--- src/rtl/dds_pkg.sv ---
// Shared definitions for the polyphonic DDS voice engine: MIDI status
// constants, playable note range, parser state encodings and the per-note
// phase increment table (A0..C8, ten times the note frequency in Hz).
package dds_pkg;

   localparam logic [7:0] MIDI_NOTE_ON  = 8'h90;
   localparam logic [7:0] MIDI_NOTE_OFF = 8'h80;
   localparam int         NOTE_LO       = 21;
   localparam int         NOTE_HI       = 108;
   localparam int         NOTE_CNT      = NOTE_HI - NOTE_LO + 1;
   localparam int         AGE_W         = 4;

   typedef enum logic [1:0] {PS_IDLE, PS_NOTE, PS_VEL, PS_COMMIT} parse_state_t;
   typedef enum logic [1:0] {RS_NONE, RS_OFF, RS_ON, RS_IGNORE}   run_status_t;

   localparam logic [15:0] NOTE_INC [NOTE_CNT] = '{
      16'd275,   16'd291,   16'd309,
      16'd327,   16'd346,   16'd367,   16'd389,   16'd412,   16'd437,
      16'd462,   16'd490,   16'd519,   16'd550,   16'd583,   16'd617,
      16'd654,   16'd693,   16'd734,   16'd778,   16'd824,   16'd873,
      16'd925,   16'd980,   16'd1038,  16'd1100,  16'd1165,  16'd1235,
      16'd1308,  16'd1386,  16'd1468,  16'd1556,  16'd1648,  16'd1746,
      16'd1850,  16'd1960,  16'd2077,  16'd2200,  16'd2331,  16'd2469,
      16'd2616,  16'd2772,  16'd2937,  16'd3111,  16'd3296,  16'd3492,
      16'd3700,  16'd3920,  16'd4153,  16'd4400,  16'd4662,  16'd4939,
      16'd5233,  16'd5544,  16'd5873,  16'd6223,  16'd6593,  16'd6985,
      16'd7400,  16'd7840,  16'd8306,  16'd8800,  16'd9323,  16'd9878,
      16'd10465, 16'd11087, 16'd11747, 16'd12445, 16'd13185, 16'd13969,
      16'd14800, 16'd15680, 16'd16612, 16'd17600, 16'd18647, 16'd19755,
      16'd20930, 16'd22175, 16'd23493, 16'd24890, 16'd26370, 16'd27938,
      16'd29600, 16'd31360, 16'd33224, 16'd35200, 16'd37293, 16'd39511,
      16'd41860
   };

   // Phase increment for a MIDI note; 0 outside the playable range.
   function automatic logic [15:0] note_inc(input logic [6:0] note);
      int idx;
      idx = int'(note) - NOTE_LO;
      if (idx < 0 || idx >= NOTE_CNT) return '0;
      return NOTE_INC[idx];
   endfunction

endpackage

--- src/rtl/midi_byte_parser.sv ---
// MIDI byte parser: accepts bytes with a valid/ready handshake, tracks
// running status and emits a one-cycle note command (cmd_valid/cmd_on/
// cmd_note) from the COMMIT state. Out-of-range notes never raise cmd_valid.
module midi_byte_parser
   import dds_pkg::*;
(
   input  logic       clk,
   input  logic       nreset,
   input  logic       midi_valid,
   output logic       midi_ready,
   input  logic [7:0] midi_data,
   output logic       cmd_valid,
   output logic       cmd_on,
   output logic [6:0] cmd_note
);

   parse_state_t state_q, state_d;
   run_status_t  rs_q;
   logic [6:0]   note_q, vel_q;
   logic         accept, is_status, status_note, rs_valid, in_range;

   assign accept      = midi_valid && midi_ready;
   assign is_status   = midi_data[7];
   assign status_note = (midi_data[7:4] == MIDI_NOTE_ON[7:4]) ||
                        (midi_data[7:4] == MIDI_NOTE_OFF[7:4]);
   assign rs_valid    = (rs_q == RS_ON) || (rs_q == RS_OFF);

   // State register.
   // NOTE: sequential state uses non-blocking assignments so every flop samples pre-edge values.
   always_ff @(posedge clk or negedge nreset) begin
      if (!nreset) state_q <= PS_IDLE;
      else         state_q <= state_d;
   end

   // Next-state logic; any status byte restarts the message.
   // NOTE: state_d gets a default first so no path leaves it unassigned (no latch).
   always_comb begin
      state_d = state_q;
      case (state_q)
         PS_IDLE: begin
            if (accept) begin
               if (is_status)     state_d = status_note ? PS_NOTE : PS_IDLE;
               else if (rs_valid) state_d = PS_VEL;
            end
         end
         PS_NOTE: begin
            if (accept) state_d = is_status ? (status_note ? PS_NOTE : PS_IDLE) : PS_VEL;
         end
         PS_VEL: begin
            if (accept) state_d = is_status ? (status_note ? PS_NOTE : PS_IDLE) : PS_COMMIT;
         end
         PS_COMMIT: state_d = PS_IDLE;
         default:   state_d = PS_IDLE;
      endcase
   end

   // Output logic: ready everywhere except the single COMMIT cycle.
   always_comb begin
      in_range   = (note_q >= 7'(NOTE_LO)) && (note_q <= 7'(NOTE_HI));
      midi_ready = (state_q != PS_COMMIT);
      cmd_valid  = (state_q == PS_COMMIT) && in_range;
      cmd_on     = (rs_q == RS_ON) && (vel_q != 7'd0);
      cmd_note   = note_q;
   end

   // Running status and message data capture.
   always_ff @(posedge clk or negedge nreset) begin
      if (!nreset) begin
         rs_q   <= RS_NONE;
         note_q <= '0;
         vel_q  <= '0;
      end else if (accept) begin
         if (is_status) begin
            if (status_note) rs_q <= midi_data[4] ? RS_ON : RS_OFF;
            else             rs_q <= RS_IGNORE;
         end else begin
            if (state_q == PS_NOTE || (state_q == PS_IDLE && rs_valid)) note_q <= midi_data[6:0];
            if (state_q == PS_VEL)                                       vel_q  <= midi_data[6:0];
         end
      end
   end

endmodule

--- src/rtl/poly_dds_voice_engine.sv ---
// Polyphonic DDS voice engine: voice allocation from parsed MIDI commands,
// per-voice phase accumulators stepped at the sample tick, a time-multiplexed
// wavetable ROM scan and an unsigned mix of all active voices.
// Optional feature macro: VOICE_STEAL_EN (steal the oldest voice when full).
module poly_dds_voice_engine
   import dds_pkg::*;
#(
   parameter int NUM_VOICES = 8,
   parameter int PHASE_W    = 32,
   parameter int ADDR_W     = 10,
   parameter int SAMPLE_W   = 24,
   parameter int OUT_W      = 8,
   parameter int SAMPLE_DIV = 100,
   parameter int ROM_LAT    = 1
)(
   input  logic                  clk,
   input  logic                  nreset,
   input  logic                  midi_valid,
   output logic                  midi_ready,
   input  logic [7:0]            midi_data,
   output logic [ADDR_W-1:0]     rom_addr,
   input  logic [SAMPLE_W-1:0]   rom_q,
   output logic [OUT_W-1:0]      mix_out,
   output logic                  mix_valid,
   output logic [NUM_VOICES-1:0] voice_active,
   output logic                  note_dropped
);

   localparam int VW    = $clog2(NUM_VOICES);
   localparam int ACC_W = SAMPLE_W + VW;
   localparam int DIV_W = $clog2(SAMPLE_DIV);

   logic                cmd_valid, cmd_on;
   logic [6:0]          cmd_note;

   logic [DIV_W-1:0]    div_q;
   logic                tick;

   logic [NUM_VOICES-1:0] active_q, active_d, match_vec;
   logic [6:0]          note_q  [NUM_VOICES];
   logic [6:0]          note_d  [NUM_VOICES];
   logic [PHASE_W-1:0]  inc_q   [NUM_VOICES];
   logic [PHASE_W-1:0]  inc_d   [NUM_VOICES];
   logic [PHASE_W-1:0]  phase_q [NUM_VOICES];
   logic [PHASE_W-1:0]  phase_d [NUM_VOICES];

   logic                match_any, free_any, alloc, load, drop;
   logic [VW-1:0]       match_idx, free_idx, alloc_idx;

`ifdef VOICE_STEAL_EN
   logic [AGE_W-1:0]    age_q [NUM_VOICES];
   logic [AGE_W-1:0]    age_d [NUM_VOICES];
   logic [AGE_W-1:0]    old_age;
   logic [VW-1:0]       old_idx;
`endif

   logic [ADDR_W-1:0]   snap_addr_q [NUM_VOICES];
   logic [NUM_VOICES-1:0] snap_act_q;
   logic                scan_on_q;
   logic [ADDR_W-1:0]   rom_addr_q;
   logic [ACC_W-1:0]    acc_q, contrib, sum;
   logic [VW-1:0]       cap_idx;
   logic [OUT_W-1:0]    mix_out_q;
   logic                mix_valid_q;

   midi_byte_parser u_parser (
      .clk        (clk),
      .nreset     (nreset),
      .midi_valid (midi_valid),
      .midi_ready (midi_ready),
      .midi_data  (midi_data),
      .cmd_valid  (cmd_valid),
      .cmd_on     (cmd_on),
      .cmd_note   (cmd_note)
   );

   assign tick = (div_q == DIV_W'(SAMPLE_DIV - 1));

   // Sample-rate divider; the wrap back to 0 is the sample tick.
   always_ff @(posedge clk or negedge nreset) begin
      if (!nreset) div_q <= '0;
      else         div_q <= tick ? '0 : div_q + DIV_W'(1);
   end

   // Allocation decision for the command in COMMIT (lowest index wins every search).
   always_comb begin
      match_any = 1'b0;
      match_idx = '0;
      free_any  = 1'b0;
      free_idx  = '0;
      match_vec = '0;
      for (int v = NUM_VOICES - 1; v >= 0; v--) begin
         match_vec[v] = active_q[v] && (note_q[v] == cmd_note);
         if (match_vec[v]) begin
            match_any = 1'b1;
            match_idx = VW'(v);
         end
         if (!active_q[v]) begin
            free_any = 1'b1;
            free_idx = VW'(v);
         end
      end
`ifdef VOICE_STEAL_EN
      old_age = age_q[0];
      old_idx = '0;
      for (int v = 1; v < NUM_VOICES; v++) begin
         if (age_q[v] > old_age) begin
            old_age = age_q[v];
            old_idx = VW'(v);
         end
      end
`endif
      alloc     = 1'b0;
      load      = 1'b0;
      drop      = 1'b0;
      alloc_idx = '0;
      if (cmd_valid && cmd_on) begin
         if (match_any) begin
            alloc     = 1'b1;
            alloc_idx = match_idx;
         end else if (free_any) begin
            alloc     = 1'b1;
            load      = 1'b1;
            alloc_idx = free_idx;
         end else begin
`ifdef VOICE_STEAL_EN
            alloc     = 1'b1;
            load      = 1'b1;
            alloc_idx = old_idx;
`else
            drop      = 1'b1;
`endif
         end
      end
   end

   // Voice table next state: tick stepping first, then COMMIT overrides.
   always_comb begin
      for (int v = 0; v < NUM_VOICES; v++) begin
         active_d[v] = active_q[v];
         note_d[v]   = note_q[v];
         inc_d[v]    = inc_q[v];
         phase_d[v]  = phase_q[v];
         if (tick) phase_d[v] = active_q[v] ? phase_q[v] + inc_q[v] : '0;
         if (cmd_valid && !cmd_on && match_vec[v]) active_d[v] = 1'b0;
         if (alloc && alloc_idx == VW'(v)) begin
            active_d[v] = 1'b1;
            phase_d[v]  = '0;
            if (load) begin
               note_d[v] = cmd_note;
               inc_d[v]  = PHASE_W'(note_inc(cmd_note));
            end
         end
`ifdef VOICE_STEAL_EN
         age_d[v] = age_q[v];
         if (alloc) begin
            if (alloc_idx == VW'(v))                  age_d[v] = '0;
            else if (active_q[v] && age_q[v] != '1)   age_d[v] = age_q[v] + AGE_W'(1);
         end
`endif
      end
   end

   // Voice table registers.
   // NOTE: the voice table is a few flops, not a RAM, so it is reset explicitly to a known empty state.
   always_ff @(posedge clk or negedge nreset) begin
      if (!nreset) begin
         active_q <= '0;
         for (int v = 0; v < NUM_VOICES; v++) begin
            note_q[v]  <= '0;
            inc_q[v]   <= '0;
            phase_q[v] <= '0;
         end
      end else begin
         active_q <= active_d;
         for (int v = 0; v < NUM_VOICES; v++) begin
            note_q[v]  <= note_d[v];
            inc_q[v]   <= inc_d[v];
            phase_q[v] <= phase_d[v];
         end
      end
   end

`ifdef VOICE_STEAL_EN
   // Voice ages used to pick the steal victim.
   always_ff @(posedge clk or negedge nreset) begin
      if (!nreset) begin
         for (int v = 0; v < NUM_VOICES; v++) age_q[v] <= '0;
      end else begin
         for (int v = 0; v < NUM_VOICES; v++) age_q[v] <= age_d[v];
      end
   end
`endif

   // Mix datapath: ROM word of the voice captured this cycle, added to the running sum.
   always_comb begin
      cap_idx = VW'(int'(div_q) - ROM_LAT);
      contrib = snap_act_q[cap_idx] ? ACC_W'(rom_q) : '0;
      sum     = ((int'(div_q) == ROM_LAT) ? '0 : acc_q) + contrib;
   end

   // Scan sequencer: snapshot at tick, drive one ROM address per cycle, accumulate, publish.
   always_ff @(posedge clk or negedge nreset) begin
      if (!nreset) begin
         scan_on_q   <= 1'b0;
         snap_act_q  <= '0;
         for (int v = 0; v < NUM_VOICES; v++) snap_addr_q[v] <= '0;
         rom_addr_q  <= '0;
         acc_q       <= '0;
         mix_out_q   <= '0;
         mix_valid_q <= 1'b0;
      end else begin
         mix_valid_q <= 1'b0;
         if (tick) begin
            scan_on_q  <= 1'b1;
            snap_act_q <= active_d;
            for (int v = 0; v < NUM_VOICES; v++) snap_addr_q[v] <= phase_d[v][PHASE_W-1 -: ADDR_W];
            rom_addr_q <= phase_d[0][PHASE_W-1 -: ADDR_W];
         end else if (scan_on_q) begin
            if (int'(div_q) < NUM_VOICES - 1) rom_addr_q <= snap_addr_q[VW'(int'(div_q) + 1)];
            if (int'(div_q) >= ROM_LAT && int'(div_q) < NUM_VOICES + ROM_LAT) begin
               acc_q <= sum;
               if (int'(div_q) == NUM_VOICES + ROM_LAT - 1) begin
                  mix_out_q   <= OUT_W'(sum >> (ACC_W - OUT_W));
                  mix_valid_q <= 1'b1;
                  scan_on_q   <= 1'b0;
               end
            end
         end
      end
   end

   assign rom_addr     = rom_addr_q;
   assign mix_out      = mix_out_q;
   assign mix_valid    = mix_valid_q;
   assign voice_active = active_q;
   assign note_dropped = drop;

endmodule

--- config.mk ---
export PLATFORM = asap7
export DESIGN_NAME = poly_dds_voice_engine
export DESIGN_NICKNAME = d
export VERILOG_FILES = /design/src/rtl/dds_pkg.sv /design/src/rtl/midi_byte_parser.sv /design/src/rtl/poly_dds_voice_engine.sv
export SDC_FILE = /design/constraint.sdc
export NUM_CORES = 2
export LEC_CHECK = 0
export ABC_AREA = 1
export BUFFER_PORTS_ARGS = -buffer_cell BUFx2_ASAP7_75t_R
export CORE_ASPECT_RATIO = 0.8
export CORE_UTILIZATION = 45
export CORNER = BC
export CTS_BUF_LIST = BUFx8_ASAP7_75t_R
export CTS_CLUSTER_DIAMETER = 25
export DETAILED_ROUTE_END_ITERATION = 6
export SYNTH_ARGS = -nofsm -noshare
export SYNTH_HDL_FRONTEND = slang
export SYNTH_HIERARCHICAL = 1
export SYNTH_MINIMUM_KEEP_SIZE = 0
export SYNTH_SLANG_ARGS = --single-unit
--- constraint.sdc ---
# times in ps, capacitances in fF
create_clock -name clk -period 540 [get_ports clk]
set_clock_uncertainty 5 [all_clocks]
set_input_delay 54 -clock clk [delete_from_list [all_inputs] [get_ports clk]]
set_output_delay 54 -clock clk [all_outputs]
set_load 3 [all_outputs]
==> impl_results.md <==
* Simple-gate area share of the yosys netlist at 23.0%
* Port Buf Inserts at 63
* XOR/XNOR Fraction of Synth Area at 10.6%
* Status: finished, final reports clean
* Rel. slew slack at 6.05%
* Leak at 345 nW
* Seq pwr share at 24.3%
* CP max-delay cell: INVx2
* Pwr per Cell Area at 6550 nW/um^2
* Slew @ Worst Pin at 301 ps
* Max_cap viols at 0
* Comb pwr share at 42.9%
* Critical path launch point type: register
* CP Cell Sequence: INVx1 -> XNOR2x2 -> OR4x1 -> NOR2x1 -> INVx2 -> NAND2x2 -> NOR2x2 -> NAND2x2 -> INVx3 -> NAND3x2 -> NAND2x2 -> NAND2x2 -> NOR2x2 -> NAND2x2 -> INVx2 -> NOR2x1 -> AO21x1
* Setup ws final at 56.4 ps
* # DRC at 0
* Worst Path Required at 593 ps
* Largest net degree at the start of global routing at 97
* Worst-skew pair later-pin latency at 75 ps
* Synth top cells by count: DFFASRHQNx1, NOR2x1, INVx1
* Yosys warns at 33
* Internal reg-to-reg setup slack at 56 ps
* ANT nets after route at 0
* Max FO, Critical Path at 33
* Seq cells post-synth at 607
* Final period util at 89.6%
* Maximum vdd drop at 0.00669 V
* Post-cts sizing count at 0
* IO Count at 64
* Area leader, netlist: DFFASRHQNx1
* H-tree depth at 3
* Synth top area share at 38.7%
* Hold Path Depth at 4
* Layout area overhead at 8.80%
* Kind of end point of the critical path: register
* # rows at 120
* RSZ-0062 raised after global routing: no
* Highest clock rate at 2.07 GHz
* Gpl congestion at 0.604
* Worst slack, placed at 68.1 ps
* Setup Viol. Count Final at 0
* Final Max Tran Viols at 0
* DP HPWL at 9270 um
* Via/cell ratio at 7.46
* Root Driver: BUFx8
* Die Y-Extent at 34.5 um
* Seq/Total Area, Yosys at 38.7%
* Starting Density at 45.2%
* Die width at 42.6 um
* CTS clk-pin slew, worst paths at 12 ps
* Internal power at 0.00234 W
* Routed WL at 12,700 um
* Post-layout minimum cycle time at 484 ps
* Cell repeated most along the worst path: NAND2x2
* Die area at 1470 um^2
* Leading post-synthesis cells by cell area: DFFASRHQNx1, NOR2x1, XOR2x2, AO21x1, OAI22x1
* Global route overflow at 0
* CP max stage delay at 57 ps
* Clock tree sinks at 607
* Net Sw Frac at 44.8%
* Crit path max-delay family: simple AND/OR/NAND/NOR gates
* Critical path data arrival time at 537 ps
* Vias after detailed routing at 40,000
* Ant. Diodes at 0
* Final setup TNS at 0 ps
* Cts bufs inserted at 73
* Worst min path class: input port to register
* First DRT Iteration DRCs at 928
* Top-count cell post-synth: DFFASRHQNx1
* Drt pass-1 iters at 4
* Share of post-route cells with drive strength above 1 at 22.2%
* Hold WS at 12.7 ps
* R2R cell count at 17
* Nets at 5,045
* Routed length per placed instance at 2.38 um
* Asr flop ratio synth at 100%
* Syn avg cell area at 0.138 um^2
* Max clock buf depth at 3
* Cells after Synth at 4,315
* Syn Std Cell Area at 595 um^2
* CP Buf/Inv Count at 4
* CTS tree: done
* Adder-cell share of the synthesized area at 0.662%
* Worst path depth at 17
* Compound-Gate Fraction of Synth Area at 20.4%
* Final-report hold violation count at 0
* Synth cell types at 50
* Post-CTS Setup Bufs at 0
* Total Routing Usage GR at 10.3%
* First-pass GRT wire length at 19,500 um
* Clock power share at 32.8%
* Vias in the first global route at 34,300
* Core area at 1320 um^2
* Main flop type after synthesis: DFFASRHQNx1
* Psw at 0.00190 W
* Main combinational cell family by area after synthesis: simple AND/OR/NAND/NOR gates
* Setup CP Type: register to register
## metal layers
layer	global-route usage (%)	wire length, um	vias up
M7	0	0	-
M6	0	0	0
M5	1.50	239	0
M4	2.09	1040	201
M3	19.2	5810	1955
M2	28.3	5630	23000
M1	-	-	14800
## cells in the final DEF, fill, tap and decap left out, types with 24 or more instances in the layout
| master | instances |
|---|---|
| NAND2x2 | 26 |
| OR2x2 | 24 |
| DFFASRHQNx1 | 607 |
| AND4x1 | 32 |
| OR4x1 | 28 |
| TIEHIx1 | 607 |
| AND3x1 | 127 |
| NAND3x1 | 26 |
| INVx2 | 27 |
| BUFx8 | 89 |
| XOR2x2 | 296 |
| NOR2x1 | 600 |
| BUFx2 | 85 |
| INVx1 | 587 |
| AND2x2 | 222 |
| AOI21x1 | 153 |
| NAND2x1 | 300 |
| OAI21x1 | 140 |
| OA21x2 | 111 |
| XNOR2x2 | 91 |
| BUFx3 | 48 |
| OAI22x1 | 184 |
| AO21x1 | 384 |
| AO22x1 | 36 |
| AND5x1 | 28 |
## path summary, 6_finish.rpt
path	from	end
worst max-delay path	u_parser/cmd_note[6]	inc_q[3]
worst min-delay path	rom_q[0]	acc_q[0]
worst max register to register	u_parser/cmd_note[6]	inc_q[3]
worst min register to register	phase_q[161]	phase_q[161]
max in group asynchronous	nreset	inc_q[68]
min in group asynchronous	nreset	snap_addr_q[76]
## area by class of cell
class | count | area [um^2]
inverters | 591 | 26.5
flip-flops and latches | 607 | 230
fillers | 6936 | 669
clock inverters | 40 | 2.13
multi-input cells | 2972 | 325
well taps | 301 | 8.78
clock buffers | 88 | 15.4
repair buffers | 149 | 12.8
tie cells | 607 | 26.6
## power groups by stage
stage / logic [W] / clock network [W] / registers, W
3_5_place_dp: 0.00182 / 0 / 0.00105
4_1_cts: 0.00183 / 0.00141 / 0.00103
3_3_place_gp: 0.00183 / 0 / 0.00105
6_report: 0.00182 / 0.00139 / 0.00103
5_1_grt: 0.00189 / 0.00147 / 0.00103
2_1_floorplan: 0.00139 / 0 / 0.00104
## state kept, by name, indices dropped and copies added (netlist names)
register,cells
div_q,7
u_parser/state_q,2
mix_valid,1
snap_addr_q,79
inc_q,128
voice_active,8
u_parser/vel_q,7
note_q,56
u_parser/rs_q,2
scan_on_q,1
mix_out,8
acc_q,27
phase_q,256
u_parser/cmd_note,7
rom_addr,10
snap_act_q,8
## through the flow
step / total power, W / utilization, % / area (um^2) / instances
2_1_floorplan: 0.00243 / - / 621 / 4920
3_3_place_gp: 0.00288 / 47.7 / 628 / 5204
3_5_place_dp: 0.00287 / 47.7 / 628 / 5204
4_1_cts: 0.00427 / 49.2 / 647 / 5355
5_1_grt: 0.00440 / 49.2 / 647 / 5355
6_report: 0.00424 / 49.2 / 647 / 5355
## cells by family (layout without fill, tap and decap cells)
kind of cell               count (synthesis)  count (layout)
buffers and inverters                    734             868
DFF                                      607             607
other                                      2             607
AOI/OAI and AO/OA                       1086            1086
adders and majority gates                 25              25
and+or+nand+nor                         1468            1468
xor gates and xnor gates                 393             393
## timing repair
action                                  CTS  global route
endpoints found under the hold margin    29             0
endpoints found under the setup margin    0             0
hold buffers                             23             0
## worst register-to-register path, stage by stage (launching register included)
cell and delay (ps):
DFFASRHQNx1 52, INVx1 57, XNOR2x2 45, OR4x1 27
NOR2x1 18, INVx2 9, NAND2x2 12, NOR2x2 15
NAND2x2 17, INVx3 11, NAND3x2 16, NAND2x2 17
NAND2x2 18, NOR2x2 16, NAND2x2 33, INVx2 60
NOR2x1 26, AO21x1 14
Note: power is estimated with default switching activity, not from simulation.
